<file path="config.mk">
export PLATFORM = ihp-sg13g2
export DESIGN_NAME = layer_xfer_ctrl
export DESIGN_NICKNAME = d
export VERILOG_FILES = /design/src/rtl/layer_pkg.sv /design/src/rtl/idx_counter3d.sv /design/src/rtl/layer_xfer_ctrl.sv
export SDC_FILE = /design/constraint.sdc
export NUM_CORES = 1
export LEC_CHECK = 0
export BUFFER_PORTS_ARGS = -buffer_cell sg13g2_buf_2
export CORE_UTILIZATION = 55
export CTS_CLUSTER_SIZE = 5
export DETAILED_ROUTE_END_ITERATION = 16
export MAX_ROUTING_LAYER = Metal4
export PLACE_DENSITY = 0.8
export SETUP_SLACK_MARGIN = 0.1
export SYNTH_ARGS = -nofsm -noshare
export SYNTH_HDL_FRONTEND = slang
export SYNTH_SLANG_ARGS = --single-unit
export TNS_END_PERCENT = 50
</file>
<file path="constraint.sdc">
create_clock -name clk -period 2.5 [get_ports clk]
set_input_delay 0 -clock clk [delete_from_list [all_inputs] [get_ports clk]]
set_output_delay 0 -clock clk [all_outputs]
set_load 0.005 [all_outputs]
</file>
<file path="src/rtl/layer_pkg.sv">
// Shared constants and FSM encoding for the layer-to-layer feature map transfer.
// Transfer latency and flow control are documented in layer_xfer_ctrl.
package layer_pkg;

    localparam int DATA_SIZE = 64;
    localparam int IDX_W     = 16;

    // Default layer geometry: a 16-channel 26x26 feature map.
    localparam int L1_NUM_CH = 16;
    localparam int L1_DIM    = 26;

    typedef enum logic [1:0] {
        ST_IDLE   = 2'd0,
        ST_READ   = 2'd1,
        ST_DRAIN  = 2'd2,
        ST_FINISH = 2'd3
    } xfer_state_e;

endpackage

</file>
<file path="src/rtl/idx_counter3d.sv">
// Wrapping ch/row/col index counter (col fastest); updates one cycle after inc or clr.
// No backpressure of its own: the caller holds inc low to freeze the index.
module idx_counter3d
#(
    parameter int NUM_CH = 16,
    parameter int DIM    = 26,
    parameter int IDX_W  = 16
)
(
    input  logic             clk,
    input  logic             reset_n,
    input  logic             inc,
    input  logic             clr,
    output logic [IDX_W-1:0] ch,
    output logic [IDX_W-1:0] row,
    output logic [IDX_W-1:0] col,
    output logic             last
);
    import layer_pkg::*;

    localparam logic [IDX_W-1:0] CH_MAX  = IDX_W'(NUM_CH - 1);
    localparam logic [IDX_W-1:0] DIM_MAX = IDX_W'(DIM - 1);

    logic [IDX_W-1:0] ch_q, ch_d;
    logic [IDX_W-1:0] row_q, row_d;
    logic [IDX_W-1:0] col_q, col_d;

    always_comb begin
        ch_d  = ch_q;
        row_d = row_q;
        col_d = col_q;
        if (clr) begin
            ch_d  = '0;
            row_d = '0;
            col_d = '0;
        end else if (inc) begin
            if (col_q == DIM_MAX) begin
                col_d = '0;
                if (row_q == DIM_MAX) begin
                    row_d = '0;
                    ch_d  = (ch_q == CH_MAX) ? '0 : ch_q + 1'b1;
                end else begin
                    row_d = row_q + 1'b1;
                end
            end else begin
                col_d = col_q + 1'b1;
            end
        end
    end

    always_ff @(posedge clk) begin
        if (!reset_n) begin
            ch_q  <= '0;
            row_q <= '0;
            col_q <= '0;
        end else begin
            ch_q  <= ch_d;
            row_q <= row_d;
            col_q <= col_d;
        end
    end

    assign ch   = ch_q;
    assign row  = row_q;
    assign col  = col_q;
    assign last = (ch_q == CH_MAX) && (row_q == DIM_MAX) && (col_q == DIM_MAX);

endmodule

</file>
<file path="src/rtl/layer_xfer_ctrl.sv">
// Copies a NUM_CH x DIM x DIM map from layer output to next-layer input; write appears 2 cycles after read issue.
// dst_ready low freezes both pipeline stages and the read index; done/next_start pulse one cycle after the last write.
module layer_xfer_ctrl
#(
    parameter int NUM_CH    = layer_pkg::L1_NUM_CH,
    parameter int DIM       = layer_pkg::L1_DIM,
    parameter int IDX_W     = layer_pkg::IDX_W,
    parameter int DATA_SIZE = layer_pkg::DATA_SIZE
)
(
    input  logic                 clk,
    input  logic                 reset_n,
    input  logic                 start,
    output logic                 busy,
    output logic                 done,
    output logic                 next_start,
    output logic                 src_rd_en,
    output logic [IDX_W-1:0]     src_ch,
    output logic [IDX_W-1:0]     src_row,
    output logic [IDX_W-1:0]     src_col,
    input  logic [DATA_SIZE-1:0] src_rd_data,
    output logic                 dst_wr_en,
    output logic [IDX_W-1:0]     dst_ch,
    output logic [IDX_W-1:0]     dst_row,
    output logic [IDX_W-1:0]     dst_col,
    output logic [DATA_SIZE-1:0] dst_wr_data,
    input  logic                 dst_ready
);
    import layer_pkg::*;

    xfer_state_e state_q, state_d;

    logic cnt_last, cnt_clr, stall, last_accept;

    // P1: read in flight, waiting for src_rd_data
    logic             p1_vld_q, p1_vld_d, p1_last_q, p1_last_d;
    logic [IDX_W-1:0] p1_ch_q, p1_ch_d, p1_row_q, p1_row_d, p1_col_q, p1_col_d;

    // Output stage
    logic                 dst_vld_q, dst_vld_d, dst_last_q, dst_last_d;
    logic [IDX_W-1:0]     dst_ch_q, dst_ch_d, dst_row_q, dst_row_d, dst_col_q, dst_col_d;
    logic [DATA_SIZE-1:0] dst_dat_q, dst_dat_d;

    assign stall       = dst_vld_q && !dst_ready;
    assign src_rd_en   = (state_q == ST_READ) && !stall;
    assign cnt_clr     = (state_q == ST_FINISH);
    assign last_accept = dst_vld_q && dst_ready && dst_last_q;

    idx_counter3d #(
        .NUM_CH (NUM_CH),
        .DIM    (DIM),
        .IDX_W  (IDX_W)
    ) u_rd_idx (
        .clk     (clk),
        .reset_n (reset_n),
        .inc     (src_rd_en),
        .clr     (cnt_clr),
        .ch      (src_ch),
        .row     (src_row),
        .col     (src_col),
        .last    (cnt_last)
    );

    always_comb begin
        state_d    = state_q;
        busy       = (state_q != ST_IDLE);
        done       = 1'b0;
        next_start = 1'b0;
        case (state_q)
            ST_IDLE:   if (start) state_d = ST_READ;
            ST_READ:   if (src_rd_en && cnt_last) state_d = ST_DRAIN;
            ST_DRAIN:  if (last_accept) state_d = ST_FINISH;
            ST_FINISH: begin
                done       = 1'b1;
                next_start = 1'b1;
                state_d    = ST_IDLE;
            end
            default:   state_d = ST_IDLE;
        endcase
    end

    always_comb begin
        p1_vld_d   = p1_vld_q;
        p1_last_d  = p1_last_q;
        p1_ch_d    = p1_ch_q;
        p1_row_d   = p1_row_q;
        p1_col_d   = p1_col_q;
        dst_vld_d  = dst_vld_q;
        dst_last_d = dst_last_q;
        dst_ch_d   = dst_ch_q;
        dst_row_d  = dst_row_q;
        dst_col_d  = dst_col_q;
        dst_dat_d  = dst_dat_q;
        if (state_q == ST_FINISH) begin
            p1_vld_d   = 1'b0;
            p1_last_d  = 1'b0;
            p1_ch_d    = '0;
            p1_row_d   = '0;
            p1_col_d   = '0;
            dst_vld_d  = 1'b0;
            dst_last_d = 1'b0;
            dst_ch_d   = '0;
            dst_row_d  = '0;
            dst_col_d  = '0;
            dst_dat_d  = '0;
        end else if (!stall) begin
            p1_vld_d   = src_rd_en;
            p1_last_d  = src_rd_en && cnt_last;
            p1_ch_d    = src_ch;
            p1_row_d   = src_row;
            p1_col_d   = src_col;
            dst_vld_d  = p1_vld_q;
            dst_last_d = p1_last_q;
            dst_ch_d   = p1_ch_q;
            dst_row_d  = p1_row_q;
            dst_col_d  = p1_col_q;
            dst_dat_d  = src_rd_data;
        end
    end

    always_ff @(posedge clk) begin
        if (!reset_n) begin
            state_q    <= ST_IDLE;
            p1_vld_q   <= 1'b0;
            p1_last_q  <= 1'b0;
            p1_ch_q    <= '0;
            p1_row_q   <= '0;
            p1_col_q   <= '0;
            dst_vld_q  <= 1'b0;
            dst_last_q <= 1'b0;
            dst_ch_q   <= '0;
            dst_row_q  <= '0;
            dst_col_q  <= '0;
            dst_dat_q  <= '0;
        end else begin
            state_q    <= state_d;
            p1_vld_q   <= p1_vld_d;
            p1_last_q  <= p1_last_d;
            p1_ch_q    <= p1_ch_d;
            p1_row_q   <= p1_row_d;
            p1_col_q   <= p1_col_d;
            dst_vld_q  <= dst_vld_d;
            dst_last_q <= dst_last_d;
            dst_ch_q   <= dst_ch_d;
            dst_row_q  <= dst_row_d;
            dst_col_q  <= dst_col_d;
            dst_dat_q  <= dst_dat_d;
        end
    end

    assign dst_wr_en   = dst_vld_q;
    assign dst_ch      = dst_ch_q;
    assign dst_row     = dst_row_q;
    assign dst_col     = dst_col_q;
    assign dst_wr_data = dst_dat_q;

endmodule

</file>
==> flow_summary.toml, run 1 <==
[final_layout]
largest_reg_flops = 64
num_antenna_cells = 0
final_cell_mix = "340 x nand2_1, 233 x buf_2, 214 x dfrbpq_1, 214 x tiehi, 178 x a21oi_1"
syn_to_final_growth_pct = 38.3
final_common_cell = "nand2_1"
finalNetCount = 1691
fin_area_mm2 = 0.0249
final_layout_size_suffix_gt1_share_pct = 18.9

[floorplan]
dieArea_mm2 = 0.0466
ios = 233
die_w_um = 216
rows = 47
nWellTaps = 0
coreArea_mm2 = 0.0321
die_h_um = 216
initial_core_util_pct = 56.1

[worst_setup_path]
start_kind = "flip-flop"
endpoint_kind = "flip-flop"
cp_max_fo = 8
critPathKind = "flip-flop to flip-flop"
arrival_ns = 1.85
critPathRequiredTime_ns = 2.69

[synth]
synth_warnings = 1
ys_seq_elements = 214
syn-instance-count = 1056
synth_cell_type_count = 35
synth.cell_area_mm2 = 0.0180
avgSynthCellArea_um2 = 17.0
seq_area_frac_synth_pct = 58.2
synth_ff_type = "dfrbpq_1"

[clock_tree]
cts_resized = 0
insertion_delay_ns = 0.31
postCtsSetupBuffers = 0
clk_pin_slew_ns = 0.02
cts_hold_buf = 66
clockRootBuffer = "buf_8"
cts_buffers = 52
cts.sink_count = 214
cts_tree = "built"
cts.path.max_buffers = 3
htree_levels = 3

[run_status]
status = "complete, no violations"

[global_routing]
grt.total_usage_pct = 16.0
grt_max_degree = 9
grt_pass1_vias = 8924
grt_pass1_wl_um = 62700
grt_overflow = 0
antenna_found_initial = 0

[sta]
period_share_pct = 66.2
drv_fanout = 0
setup_viol_count_final = 0
worst_pin_slew_ns = 0.417
rsz0062_at_grt = "no"
clock.fmax_ghz = 0.604
drv_slew = 0
min_period_ns = 1.65
fin_setup_tns_ns = 0
hold_violations = 0
maxSlewHeadroom_pct = 83.4
fin_skew_ns = 0.00775

[power]
ir_worst_vdd_uv = 6160
power_density_mw_per_mm2 = 376
p_leak_nw = 643

[routing]
drtPass1Iterations = 5
routed_wl_um = 41300
post-route-drc-count = 0
vias = 8961
avgRoutedWirePerCell_um = 25.4
drtAntennaViolNets = 0
viasPerCell = 5.51
drt-initial-drc-count = 602

[worst_hold_path]
hp-class = "primary input to flip-flop"

[place]
port_buffers = 232
place_hpwl_um = 28400
gp_congestion = 0.731
place_area_mm2 = 0.0214

[job]
cap_violations = 0
cell type report:
type / instances / area, um^2
clock inverter: 1 / 5.44
clock buffer: 57 / 2390
timing repair buffer: 399 / 3920
inverter: 13 / 70.8
tie: 214 / 1550
fill: 1269 / 7160
sequential: 214 / 10500
multi-input combinational: 729 / 6480
metrics by stage:
stage          worst slack, ns  std cells  hold WS (ns)  total power, mW  util, %
2_1_floorplan             1.14       1269         0.110             4.92        -
3_3_place_gp             0.900       1503         0.174             5.05     66.8
3_5_place_dp             0.844       1503         0.178             5.05     66.8
4_1_cts                  0.837       1627        0.0278             9.35     77.7
5_1_grt                  0.719       1627        0.0658             9.58     77.7
6_report                 0.845       1627        0.0375             9.37     77.7
cell usage after synthesis (14+ instances only):
library cell | instances | area (um^2)
a21oi_1 | 178 | 1610
and2_1 | 25 | 227
buf_1 | 70 | 508
buf_2 | 16 | 145
dfrbpq_1 | 214 | 10500
mux2_1 | 15 | 272
nand2_1 | 340 | 2470
nand3_1 | 17 | 154
nand4_1 | 14 | 152
nor2_1 | 41 | 298
xnor2_1 | 20 | 290
cell families after synthesis:
family                 count (synthesis)  synth area share (%)
AND/OR/NAND/NOR                      505                  23.3
flip-flops                           214                  58.2
AO/OA/AOI/OAI                        188                  9.55
buffers and inverters                112                  5.71
XOR/XNOR                              21                  1.69
multiplexers                          15                  1.51
other                                  1                0.0403
final timing paths:
| check | cells after the start | slack (ns) | to | start |
|---|---|---|---|---|
| worst max-delay path | 6 | 0.85 | u_rd_idx.ch[1] | u_rd_idx.col[11] |
| worst min-delay path | 4 | 0.04 | dst_row[15] | dst_ready |
| worst max register to register | 6 | 0.85 | u_rd_idx.ch[1] | u_rd_idx.col[11] |
| worst min register to register | 2 | 0.29 | dst_row[12] | dst_row[12] |
worst max-delay path, cell delays in order (launching register included):
cell and delay (ns):
dfrbpq_1 0.24, nor4_2 0.16, and3_1 0.22, nand4_1 0.40, buf_1 0.22, nor3_2 0.10, mux2_1 0.19
per-layer routing:
| metal | track usage, % | vias to the layer above | wire length, um |
|---|---|---|---|
| Metal1 | - | 4589 | - |
| Metal2 | 32.2 | 4076 | 23300 |
| Metal3 | 15.1 | 296 | 15400 |
| Metal4 | 0.921 | 0 | 2600 |
| Metal5 | - | - | 0 |
power breakdown:
group	internal, mW	switching [mW]	total [mW]
Sequential	4.72	0.0298	4.75
Clock	3.03	1.23	4.26
Combinational	0.162	0.199	0.361
Power figures use the tool's default switching activity.
==> inputs of run 2 (changes only) <==
--- a/config.mk
+++ b/config.mk
@@ -5,12 +5,13 @@
 export SDC_FILE = /design/constraint.sdc
 export NUM_CORES = 1
 export LEC_CHECK = 0
+export ABC_AREA = 1
 export BUFFER_PORTS_ARGS = -buffer_cell sg13g2_buf_2
-export CORE_UTILIZATION = 55
+export CORE_UTILIZATION = 49
 export CTS_CLUSTER_SIZE = 5
 export DETAILED_ROUTE_END_ITERATION = 16
 export MAX_ROUTING_LAYER = Metal4
-export PLACE_DENSITY = 0.8
+export PLACE_DENSITY = 0.76
 export SETUP_SLACK_MARGIN = 0.1
 export SYNTH_ARGS = -nofsm -noshare
 export SYNTH_HDL_FRONTEND = slang
==> constraint.sdc (replaced) <==
create_clock -name clk -period 1.5 [get_ports clk]
set_input_delay 0 -clock clk [delete_from_list [all_inputs] [get_ports clk]]
set_output_delay 0 -clock clk [all_outputs]
set_load 0.005 [all_outputs]
==> run 2 against run 1 <==
Sequential power increased by 69%. Routed wire length grew 2.9%. Flip-flop and latch count did not move. Non-clock buffer count is 57 higher.
==> flow_summary.toml, run 2 <==
[power]
p_int_mw = 13.3
p_leak_nw = 740
ir_worst_vdd_uv = 13800
p_comb_share_pct = 4.8
seqPwrFrac_pct = 50.5
power_density_mw_per_mm2 = 631
netSwitchingPower_mw = 2.53
power_mw = 15.9
p_clk_share_pct = 44.7
p_sw_share_pct = 15.9

[sta]
fin_skew_ns = 0.00703
rsz0062_at_grt = "yes"
clock.fmax_ghz = 0.679
drv_slew = 0
fin_setup_tns_ns = 0
worst_pin_slew_ns = 0.253
maxSlewHeadroom_pct = 89.9
min_period_ns = 1.47
holdWs_ns = 0.0550
setup_viol_count_final = 0
hold_violations = 0
drv_fanout = 0
period_share_pct = 98.2
setup_slack_ns = 0.0264

[synth]
syn-instance-count = 1017
synth_ff_type = "dfrbpq_1"
avgSynthCellArea_um2 = 16.7
ys_seq_elements = 214
netlist_top_cells_area = "dfrbpq_1 62%, a21oi_1 9.1%, o21ai_1 8.7%"
yosysTopAreaCell = "dfrbpq_1"
synth.cell_area_mm2 = 0.0170
synth_cell_type_count = 22
seq_area_frac_synth_pct = 61.6
synth.most_common_cell = "dfrbpq_1"
synth_warnings = 1
synth_common_cells = "214 x dfrbpq_1, 178 x inv_1, 171 x a21oi_1"
yosysTopAreaCellShare_pct = 61.6

[global_routing]
grt_pass1_vias = 9183
grt_overflow = 0
grt_max_degree = 9
antenna_found_initial = 0
grt.total_usage_pct = 15.5
grt_pass1_wl_um = 64200

[job]
cap_violations = 0

[place]
place_hpwl_um = 29500
place_area_mm2 = 0.0212
dp.cells = 1524
post-place-ws_ns = -0.0204
gp_congestion = 0.645
port_buffers = 232

[worst_setup_path]
critPathKind = "flip-flop to flip-flop"
critPathRequiredTime_ns = 1.67
crit_top_cell = "nor3_2"
start_kind = "flip-flop"
endpoint_kind = "flip-flop"
cp_max_fo = 6
crit_slowest_cell = "dfrbpq_1"
path_buf_inv = 4
path_cells = "inv_1, nand4_1, nor3_2, buf_1, nand3_1, buf_4, buf_2, nor3_2, nor2_1, nor3_1"
critPathMaxStageDelay_ns = 0.22
arrival_ns = 1.65
cp_top_family = "simple AND/OR/NAND/NOR gates"

[final_layout]
final_common_cell = "buf_2"
stdcell_count = 1681
final_cell_mix = "271 x buf_2, 214 x tiehi, 202 x dfrbpq_1, 171 x inv_1, 171 x a21oi_1"
num_antenna_cells = 0
syn_to_final_growth_pct = 47.8
final_core_util_pct = 74.6
nFillCells = 1417
finalNetCount = 1745
multiInputGateArea_mm2 = 0.00519
register_area_mm2 = 0.0105
fin_area_mm2 = 0.0251
final_layout_size_suffix_gt1_share_pct = 24.0
largest_reg_flops = 64

[floorplan]
die_h_um = 221
dieArea_mm2 = 0.0490
rows = 48
coreArea_mm2 = 0.0337
initial_core_util_pct = 50.5
nWellTaps = 0
die_w_um = 221
ios = 233

[routing]
avgRoutedWirePerCell_um = 25.3
routed_wl_um = 42500
post-route-drc-count = 0
vias = 9006
wl_metal4_um = 1870
drtAntennaViolNets = 0
viasPerCell = 5.36
wl_metal2_um = 22400
drtPass1Iterations = 5
drt-initial-drc-count = 564
metal3_length_um = 18200

[clock_tree]
cts_tree = "built"
insertion_delay_ns = 0.31
cts_buffers = 52
cts.sink_count = 214
htree_levels = 3
clockRootBuffer = "buf_8"
clk_pin_slew_ns = 0.02
cts.path.max_buffers = 3

[run_status]
status = "complete, no violations"

[worst_hold_path]
hp-class = "primary input to flip-flop"
[run 2: cell count changes after synthesis, sizes merged, moves of 21 or more]
cell and delta:
and2 -21, buf -36, inv +167, nand2 -302, nor2 +30, nor3 +37
o21ai +158
[run 2: area by class of cell]
| cell class | instances | area share (%) |
|---|---|---|
| multi-input cells | 559 | 20.7 |
| repair buffers | 456 | 17.9 |
| clock buffers | 57 | 9.50 |
| tie cells | 214 | 6.18 |
| clock inverters | 1 | 0.0216 |
| inverters | 180 | 3.98 |
| flip-flops and latches | 214 | 41.8 |
[run 2: worst paths after layout]
check	startpoint	endpoint	slack (ns)	cells after the start
worst max-delay path	u_rd_idx.col[6]	u_rd_idx.ch[6]	0.03	10
worst min register to register	dst_wr_data[12]	dst_wr_data[12]	0.28	2
worst min-delay path	dst_ready	state_q[0]	0.06	5
worst max register to register	u_rd_idx.col[6]	u_rd_idx.ch[6]	0.03	10
[run 2: metal layers]
layer / part of all wire, % / global-route usage, %
Metal5: 0 / -
Metal4: 4.4 / 0.440
Metal3: 43 / 17.2
Metal2: 53 / 28.4
[run 2: cells by family after synthesis]
family	synth area share (%)
flip-flops	61.6
XOR/XNOR	0.768
AND/OR/NAND/NOR	11.2
AO/OA/AOI/OAI	17.9
buffers and inverters	8.48
other	0.0427
[run 2: repair_timing]
item	CTS	global route
endpoints found under the hold margin	66	0
gates cloned	0	0
pin swaps	17	8
gates resized for setup	25	44
setup buffers	23	11
setup endpoints to repair	59	118
hold buffers	65	0
[run 2: power by group through the flow]
stage,logic [mW],registers [mW],clock network (mW)
5_1_grt,0.838,8.03,7.38
3_5_place_dp,0.584,8.06,0
3_3_place_gp,0.570,8.06,0
2_1_floorplan,0.283,8.06,0
6_report,0.761,8.02,7.10
4_1_cts,0.711,8.01,7.11
[run 2: worst register-to-register path: stages (launching register included)]
cell	delay (ns)
dfrbpq_1	0.22
inv_1	0.09
nand4_1	0.20
nor3_2	0.18
buf_1	0.10
nand3_1	0.08
buf_4	0.10
buf_2	0.09
nor3_2	0.10
nor2_1	0.07
nor3_1	0.09
==> inputs of run 3 (changes only) <==
--- a/config.mk
+++ b/config.mk
@@ -12,6 +12,7 @@
 export DETAILED_ROUTE_END_ITERATION = 16
 export MAX_ROUTING_LAYER = Metal4
 export PLACE_DENSITY = 0.76
+export REMOVE_ABC_BUFFERS = 1
 export SETUP_SLACK_MARGIN = 0.1
 export SYNTH_ARGS = -nofsm -noshare
 export SYNTH_HDL_FRONTEND = slang
==> run 3 against run 2 <==
Register-to-register slack worse by 0.02 ns. First-iteration DRC count increased by 4.3%. Worst hold slack got worse by 0.042 ns. Power up 0.11%. Maximum frequency down 1.0%. Worst setup slack worse by 0.015 ns. Via count increased by 2.9%. Global-route usage up 0.39 points. Routed wire length increased by 3.9%. Critical endpoint is now u_rd_idx.col[15]. Count of clock-buffer cells in the layout did not move. Largest cell class unchanged. Non-clock buffer count grew 16. Highest routed layer unchanged.
==> flow_summary.toml, run 3 (synthesized netlist as in run 2, its figures left out) <==
[floorplan]
dieArea_mm2 = 0.0490
coreArea_mm2 = 0.0337
initial_core_util_pct = 50.5
rows = 48
nWellTaps = 0
die_w_um = 221
ios = 233
die_h_um = 221

[sta]
holdWs_ns = 0.0131
fin_skew_ns = 0.00708
clock.fmax_ghz = 0.672
maxSlewHeadroom_pct = 88.1
worst_pin_slew_ns = 0.298
drv_slew = 0
period_share_pct = 99.3
min_period_ns = 1.49
drv_fanout = 0
hold_violations = 0
setup_viol_count_final = 0
fin_setup_tns_ns = 0
setup_slack_ns = 0.0111
rsz0062_at_grt = "yes"

[job]
cap_violations = 0

[place]
port_buffers = 232
gp_congestion = 0.628
dp.cells = 1532
place_area_mm2 = 0.0213
place_hpwl_um = 29100
post-place-ws_ns = 0.0195

[worst_setup_path]
cp-endpoint = "u_rd_idx.col[15]"
rr_startpoint = "u_rd_idx.col[1]"
cp_max_fo = 5
start_kind = "flip-flop"
reg2reg_depth = 9
endpoint_kind = "flip-flop"
critPathKind = "flip-flop to flip-flop"
r2r_slack_ns = 0.01
critPathLaunch = "u_rd_idx.col[1]"
arrival_ns = 1.68
critPathRequiredTime_ns = 1.69
r2r_end = "u_rd_idx.col[15]"

[final_layout]
final_core_util_pct = 75.3
largest_reg_flops = 64
fin_area_mm2 = 0.0254
nFillCells = 1375
stdcell_count = 1697
register_area_mm2 = 0.0105
syn_to_final_growth_pct = 49.2
finalNetCount = 1761
final_common_cell = "buf_2"
multiInputGateArea_mm2 = 0.00529
num_antenna_cells = 0
final_cell_mix = "256 x buf_2, 214 x tiehi, 203 x dfrbpq_1, 171 x a21oi_1, 164 x o21ai_1"
final_layout_size_suffix_gt1_share_pct = 24.5

[routing]
drt-initial-drc-count = 588
drtAntennaViolNets = 0
vias = 9269
drtPass1Iterations = 5
routed_wl_um = 44100
viasPerCell = 5.46
post-route-drc-count = 0
avgRoutedWirePerCell_um = 26.0

[clock_tree]
clockRootBuffer = "buf_8"
insertion_delay_ns = 0.31
clk_pin_slew_ns = 0.02
cts.path.max_buffers = 3
cts_tree = "built"
htree_levels = 3
cts.sink_count = 214
cts_buffers = 52

[power]
power_mw = 15.9
power_density_mw_per_mm2 = 626
ir_worst_vdd_uv = 11900
p_leak_nw = 735

[global_routing]
grt_overflow = 0
antenna_found_initial = 0
grt_max_degree = 9
grt_pass1_vias = 9226
grt.total_usage_pct = 15.9
grt_pass1_wl_um = 65400

[worst_hold_path]
hp-class = "primary input to flip-flop"

[run_status]
status = "complete, no violations"
[run 3: area by class of cell]
cell class                 instances  share of cell area (%)
clock buffer                      57                    9.41
clock inverter                     1                  0.0214
inverter                         180                    4.03
multi-input combinational        559                    20.8
sequential                       214                    41.4
tie                              214                    6.12
timing repair buffer             472                    18.2
[run 3: how the worst min path moves through the flow]
| stage | startpoint | endpoint | slack, ns | cells past startpoint |
|---|---|---|---|---|
| floorplan | reset_n | state_q[1] | 0.11 | 2 |
| global placement | reset_n | state_q[0] | 0.19 | 3 |
| detailed placement | reset_n | state_q[0] | 0.20 | 3 |
| CTS | start | state_q[0] | 0.008 | 5 |
| global route | dst_ready | p1_last_q | 0.02 | 5 |
| finish | dst_ready | p1_last_q | 0.01 | 5 |
[run 3: power breakdown]
| group | internal, mW | switching, mW |
|---|---|---|
| clock network | 5.05 | 2.05 |
| logic | 0.350 | 0.422 |
| registers | 7.95 | 0.0698 |
| total | 13.4 | 2.54 |
[run 3: timing repair]
action	CTS	global route
pin swaps	3	41
resized for setup	8	82
hold endpoints to repair	66	0
hold buffers	65	0
endpoints found under the setup margin	32	61
setup buffers	7	35
[run 3: worst max-delay path, cell delays in order, from the launching register on]
cell,delay (ns)
dfrbpq_2,0.22
nand3_1,0.12
nor3_2,0.13
nand4_1,0.18
nor3_2,0.15
nand3_1,0.19
nor3_2,0.18
nand3_1,0.12
nand2_2,0.06
nor2b_2,0.03
[run 3: metal layers]
layer	wire, um	part of all wire, %	GRT usage (%)	vias up
Metal1	-	-	-	4695
Metal2	23000	52	29.1	4234
Metal3	18800	43	17.5	340
Metal4	2340	5.3	0.521	0
Metal5	0	0	-	-
